## config.mk

```make
export PLATFORM = asap7
export DESIGN_NAME = wave_ram_loader
export DESIGN_NICKNAME = d
export VERILOG_FILES = /design/src/rtl/wave_ram_loader.sv
export SDC_FILE = /design/constraint.sdc
export NUM_CORES = 2
export LEC_CHECK = 0
export ABC_AREA = 1
export BUFFER_PORTS_ARGS = -buffer_cell BUFx2_ASAP7_75t_R
export CORE_MARGIN = 1
export CORE_UTILIZATION = 64
export CORNER = BC
export DETAILED_ROUTE_END_ITERATION = 6
export PLACE_DENSITY_LB_ADDON = 0.3
export SYNTH_ARGS = -nofsm -noshare
export SYNTH_HDL_FRONTEND = slang
export SYNTH_SLANG_ARGS = --single-unit
```

## constraint.sdc

```tcl
# times in ps, capacitances in fF
create_clock -name clk -period 285 [get_ports clk]
set_input_delay 14.25 -clock clk [delete_from_list [all_inputs] [get_ports clk]]
set_output_delay 14.25 -clock clk [all_outputs]
set_load 5 [all_outputs]
```

## src/rtl/wave_ram_loader.sv

```systemverilog
// rtl/wave_ram_loader.sv - DDS waveform table with load port and registered read; WAVE_RAM_OUT_REG_EN adds an output register stage
module wave_ram_loader #(
    parameter int DATA_WIDTH = 8,
    parameter int ADDR_WIDTH = 8
) (
    input  logic                  clk,
    input  logic                  rst,
    input  logic                  load_start,
    input  logic [DATA_WIDTH-1:0] wr_data,
    input  logic                  wr_valid,
    output logic                  wr_ready,
    input  logic [ADDR_WIDTH-1:0] read_addr,
    output logic                  phase_ena,
    output logic [DATA_WIDTH-1:0] sample_out,
    output logic                  sample_valid,
    output logic                  loaded
);
    localparam int DEPTH = 1 << ADDR_WIDTH;

    typedef enum logic [1:0] {
        IDLE = 2'd0,
        LOAD = 2'd1,
        RUN  = 2'd2
    } state_t;

    state_t                  state_q, state_d;
    logic [ADDR_WIDTH-1:0]   wr_ptr_q, wr_ptr_d;
    logic                    loaded_q, loaded_d;
    logic                    wr_en;
    logic                    rd_en;
    logic [DATA_WIDTH-1:0]   mem_q [DEPTH];
    logic [DATA_WIDTH-1:0]   rd_data_q;
    logic                    rd_valid_q;

    // Control state: FSM, write pointer and load-complete flag
    always_ff @(posedge clk or negedge rst) begin
        if (!rst) begin
            state_q  <= IDLE;
            wr_ptr_q <= '0;
            loaded_q <= 1'b0;
        end else begin
            state_q  <= state_d;
            wr_ptr_q <= wr_ptr_d;
            loaded_q <= loaded_d;
        end
    end

    // Next-state logic; a restart in LOAD discards the beat presented with it
    always_comb begin
        state_d  = state_q;
        wr_ptr_d = wr_ptr_q;
        loaded_d = loaded_q;
        wr_en    = 1'b0;
        case (state_q)
            IDLE: begin
                if (load_start) begin
                    state_d  = LOAD;
                    wr_ptr_d = '0;
                    loaded_d = 1'b0;
                end
            end
            LOAD: begin
                if (load_start) begin
                    wr_ptr_d = '0;
                end else if (wr_valid) begin
                    wr_en    = 1'b1;
                    wr_ptr_d = wr_ptr_q + 1'b1;
                    if (wr_ptr_q == '1) begin
                        state_d  = RUN;
                        loaded_d = 1'b1;
                    end
                end
            end
            RUN: begin
                if (load_start) begin
                    state_d  = LOAD;
                    wr_ptr_d = '0;
                    loaded_d = 1'b0;
                end
            end
            default: begin
                state_d = IDLE;
            end
        endcase
    end

    assign wr_ready  = (state_q == LOAD);
    assign phase_ena = (state_q == RUN);
    assign loaded    = loaded_q;

    // Table storage; contents deliberately survive reset
    always_ff @(posedge clk) begin
        if (wr_en) begin
            mem_q[wr_ptr_q] <= wr_data;
        end
    end

    // Reads in the load_start cycle are flagged invalid so no stale sample follows a reload request
    assign rd_en = (state_q == RUN) && !load_start;

    // Registered read; data holds while no valid read is issued
    always_ff @(posedge clk or negedge rst) begin
        if (!rst) begin
            rd_data_q  <= '0;
            rd_valid_q <= 1'b0;
        end else begin
            rd_valid_q <= rd_en;
            if (rd_en) begin
                rd_data_q <= mem_q[read_addr];
            end
        end
    end

`ifdef WAVE_RAM_OUT_REG_EN
    logic [DATA_WIDTH-1:0] out_data_q;
    logic                  out_valid_q;

    // Extra output stage toward the DAC; holds data across invalid cycles
    always_ff @(posedge clk or negedge rst) begin
        if (!rst) begin
            out_data_q  <= '0;
            out_valid_q <= 1'b0;
        end else begin
            out_valid_q <= rd_valid_q;
            if (rd_valid_q) begin
                out_data_q <= rd_data_q;
            end
        end
    end

    assign sample_out   = out_data_q;
    assign sample_valid = out_valid_q;
`else
    assign sample_out   = rd_data_q;
    assign sample_valid = rd_valid_q;
`endif

endmodule

```

### Word-level counts from Yosys, hierarchy flattened

Memories as Yosys holds them, arrays and structs flattened. A register that Yosys moved wholly into a read port is not among the register bits.
Cells that the tools add are included.

* register bits after elaboration: 12
* bits in writable memories: 2048
* word-level logic and storage cells: 42
* memories: 1

* $add $sub $neg: 1
* eq/ne operators: 8
* muxes and demuxes: 19
* reduce and logical (&&, ||, !) cells: 9

Memories
* mem_q: depth 256, bits a word 8, read ports 1, clocked after memory_dff 1, wr ports 1, RTL line 31 `logic [DATA_WIDTH-1:0] mem_q [DEPTH];`

Operators by type and width (number)
* two-way mux 8 bit: 3
* one-hot mux 8 bit (2 select lines): 1
* two-way mux 1 bit: 9
* adder 8 x 1 -> 8 bit (second input constant): 1
* equality test 8 bit (second input constant): 1
* two-way mux 2 bit: 4
* AND reduction 5 bit: 1
* != test 2 x 1 -> 1 bit (second input constant): 2
* != test 2 bit (second input constant): 2
* one-hot mux 2 bit (2 select lines): 1
* AND reduction 4 bit: 1
* != test 3 bit (second input constant): 1
* AND reduction 3 bit: 1
* equality test 2 x 1 -> 1 bit (second input constant): 1
* equality test 2 bit (second input constant): 1
* zero test 1 bit: 2
* zero test 2 bit: 1
* one-hot mux 1 bit (2 select lines): 1
* nonzero test 2 bit: 1
* OR reduction 2 bit: 1
* logical AND 1 bit: 1

### Depth between registers and ports, before layout

* depth in word-level cells: 5
* depth in mapped cells: 14

### Least setup slack after synthesis

No wires, ideal clock.

* kind: reg2reg
* from: register state_q[0]
* to: memory mem_q[128][5]
* setup time: 15.1 ps
* arrival time: 243.2 ps
* data required time: 269.9 ps
* path slack: 26.8 ps
* cell stages (with the launch flop): 11
* path through: DFFASRHQNx1 > NOR2x2 > AND3x4 > AND3x4 > AND3x1 > BUFx6f > BUFx12f > NAND2x2 > BUFx6f > NAND2x1 > OA21x2

* word-level cells in the longest chain between the ends: 4

RTL lines
* start: declaration: RTL line 26 `state_t state_q, state_d;`
* start signal: assignment: RTL line 42 `state_q <= state_d;`
* equality test 2 x 1 -> 1 bit
* named net wr_ready: RTL line 11 `output logic wr_ready,`
* two-way mux 1 bit: RTL line 54 `case (state_q)`
* two-way mux 1 bit: RTL line 93 `if (wr_en) begin`
* two-way mux 1 bit (not written as such): RTL line 94 `mem_q[wr_ptr_q] <= wr_data;`
* end: declaration: RTL line 31

The timed path passes the listed nets, and every way through them passes these cells.

### Final worst setup path

* from: register state_q[1]
* to: memory mem_q[224][7]

* word-level cells in the longest chain between the ends: 4

RTL lines (RTL line)
* equality test 2 x 1 -> 1 bit: 54
* two-way mux 1 bit: 54
* two-way mux 1 bit: 93
* two-way mux 1 bit (not written as such): 94

No other way between the ends.

==> key figures <==
Outcome
  • Run status: complete, but fails checks
  • Failing checks: negative setup slack

Floorplan
  • I/O Pins: 32
  • Die height: 50.10 um
  • Core Region: 2297 sq um
  • Row cnt: 177
  • Die area: 2510 sq um
  • Chip width: 50.10 um
  • Initial Util: 64.47%

Clocking
  • CTS tree: done
  • Clock root buffer: BUFx16f
  • # clock sinks: 2,068
  • Worst skew pair latency: 89 ps
  • Worst-path clk slew: 18 ps
  • Max Root-Sink Buffers: 3
  • H-tree lvl count: 3
  • Total CTS buffers: 102

Synth
  • Mean Syn Cell Area: 0.1265 sq um
  • Asr flop ratio synth: 0.9671%
  • Mapped cell area: 1481 sq um
  • Cell taking the most area after synthesis: DFFHQNx1
  • Ys Warns: 1
  • Main synth FF type: DFFHQNx1
  • Yosys reg bits: 2,068
  • Most numerous cell in the Yosys netlist: DFFHQNx1
  • Sequential cell area fraction in the yosys report: 40.84%
  • Synth top cells by count: 2,048 x DFFHQNx1, 1,803 x AO21x1, 1,752 x OA21x2, 1,442 x NAND2x1, 1,394 x NOR2x1
  • Synth cell types: 37
  • Share of the synthesized area in the top cell type: 40.33%
  • Synth area leaders: DFFHQNx1 40%, OA21x2 12%, AO21x1 11%, NAND2x1 8.5%, NOR2x1 8.2%
  • Synthesized instance count: 11,705

Setup path
  • Crit path max fanout: 16
  • CP Class: flip-flop to flip-flop
  • Reg2Reg Setup Slack: -3 ps
  • Crit path launch type: flip-flop
  • Endpoint class of the critical path: flip-flop
  • Worst EP required: 358 ps
  • Crit path DAT: 361 ps
  • RR Endpoint: mem_q[224][7]
  • Critical R2R Launch: state_q[1]
  • Register-to-Register Path Depth: 9

Route
  • WL final: 36.01 mm
  • Vias: 103,165
  • Drt via density: 8.560
  • DR iter-0 viols: 2,106
  • Post-DR wirelength/cell: 2.988 um
  • DRC: 0
  • ANT nets after route: 0
  • Iteration count of the initial detailed-routing pass: 6

Finish
  • Non-Filler Instances: 12,052
  • # fillers: 11,241
  • P&R area growth vs syn: 4.294%
  • Share of cells above drive strength 1: 24.75%
  • Final instance area: 1544 sq um
  • Final nets: 11,544
  • Inserted Diodes: 0

STA
  • FMAX: 3.478 GHz
  • Final Cycle Share: 100.9%
  • Slew HR: 20.55%
  • Final setup margin: -2.559 ps
  • Unrepaired setup endpoints after global routing: no
  • Final Setup Violations: 25
  • Worst hold slack: 13.22 ps
  • Layout Skew: 13.65 ps
  • Tmin final: 287.6 ps
  • Tightest Pin Transition: 254.3 ps
  • Max Slew Vio Count: 0
  • Fin. Hold Viols: 0

Hold path
  • Hold depth: 5
  • Hold Path Sink: mem_q[101][1]
  • Hold Crit Class: primary input to flip-flop
  • Min-delay src: wr_data[1]

Placed design
  • Placed Cells incl. Taps: 11,795
  • Final Wtd Congestion: 0.6082
  • DP Area: 1478 sq um
  • IO Port Bufs: 31
  • Final HPWL DP: 23.40 mm

Flow run
  • Max Cap Violations: 0

Power
  • Worst VDD drop: 12.39 mV
  • Power share of the sequential group: 46.8%
  • Comb power frac: 10.4%
  • Sw Share: 23.56%
  • Net Sw Power: 5.586 mW
  • Pwr/cell area: 15,360 nW/um^2
  • Leak Pwr: 1030 nW
  • Cell internal pwr: 18.13 mW
  • Clock power share: 42.7%

Global routing
  • First-pass GRT wire length: 53.00 mm
  • Vias in the first global route: 90,147
  • Total gr overflow: 0
  • Gr usage total: 16.76%
  • Pin count of the biggest net entering global routing: 107
[sequential cells by signal, summed over array words and instances, names as in the netlist]
| name | count |
|---|---|
| state_q | 2 |
| sample_out | 8 |
| loaded | 1 |
| mem_q | 2048 |
| wr_ptr_q | 8 |
| sample_valid | 1 |
[repair_timing]
| action | in CTS | in global routing |
|---|---|---|
| endpoints found under the setup margin | 0 | 7 |
| endpoints found under the hold margin | 591 | 0 |
| hold buffers | 67 | 0 |
| setup buffers | 0 | 0 |
| gates resized for setup | 0 | 0 |
[cell usage in the layout (no fill, tap or decap), types with 4 or more instances in the layout]
master / instances
AND2x2: 52
AND2x4: 4
AND3x1: 135
AND3x4: 5
AO21x1: 1803
AOI211x1: 27
AOI21x1: 289
AOI22x1: 11
BUFx12: 16
BUFx16f: 10
BUFx2: 99
BUFx24: 115
BUFx3: 383
BUFx4: 8
BUFx4f: 18
BUFx6f: 193
DFFASRHQNx1: 20
DFFHQNx1: 2048
INVx1: 755
INVx3: 24
NAND2x1: 1442
NAND2x2: 110
NOR2x1: 1394
NOR2x2: 11
NOR3x1: 17
OA21x2: 1752
OAI21x1: 753
OAI22x1: 17
OR2x2: 52
TIEHIx1: 20
[cell families (layout without fill, tap and decap cells)]
logic type / Yosys count / in the layout / synth area share [%]
compound gates: 4659 / 4659 / 31.59
buf+inv: 1752 / 1637 / 7.892
flops: 2068 / 2068 / 40.84
other cells: 1 / 20 / 0.002954
simple gates: 3225 / 3225 / 19.67
[area by class of cell]
cell class	instances	area (sq um)	share of cell area, %
inverters	770	34.20	2.215
repair buffers	678	71.37	4.621
clock buffers	168	58.29	3.774
flip-flops and latches	2068	604.8	39.16
clock inverters	21	2.814	0.1822
tie cells	20	0.8748	0.05664
well taps	443	12.92	0.8365
multi-input cells	7884	759.1	49.15
[power by group through the flow]
stage               Clock, mW  Combinational (mW)  Sequential (mW)
CTS                      10.1                2.44             11.1
detailed placement          0                2.41             11.5
global route             10.4                2.54             11.1
floorplan                   0                1.97             11.5
finish                   10.1                2.48             11.1
global placement            0                2.40             11.5
[worst max-delay path by stage]
stage | from | endpoint | slack [ps]
final | state_q[1] | mem_q[224][7] | -3
after global routing | state_q[1] | mem_q[204][6] | 0.07
after CTS | state_q[0] | mem_q[186][4] | 8
after detailed placement | read_addr[0] | sample_out[6] | -24
after global placement | read_addr[0] | sample_out[6] | -23
after floorplan | state_q[0] | mem_q[128][5] | 27
[worst max-delay path, cell delays in order, from the launching register on]
cell	delay (ps)
DFFASRHQNx1	56
INVx4	11
NOR2x2	12
AND3x4	26
AND3x4	24
AND3x1	26
BUFx6f	19
NAND2x2	36
NAND2x1	16
OA21x2	17
[layer usage]
| metal | vias to the layer above | wire, um | GRT usage [%] |
|---|---|---|---|
| M7 | - | 0 | 0 |
| M6 | 0 | 4 | 0 |
| M5 | 8 | 737 | 2.224 |
| M4 | 480 | 5457 | 4.251 |
| M3 | 7840 | 17720 | 34.80 |
| M2 | 56889 | 12090 | 40.32 |
| M1 | 37948 | - | - |
[stage by stage]
| step | TNS, ps | setup WS [ps] | power [mW] | utilization (%) |
|---|---|---|---|---|
| finish | -25.90 | -2.559 | 23.71 | 67.24 |
| global route | 0 | 0.06700 | 24.03 | 67.24 |
| CTS | 0 | 7.793 | 23.67 | 67.23 |
| detailed placement | -65.16 | -24.13 | 13.91 | 64.35 |
| global placement | -46.87 | -23.20 | 13.90 | 64.35 |
| floorplan | 0 | 26.75 | 13.47 | - |
No activity file was read; power rests on OpenSTA's default activity.
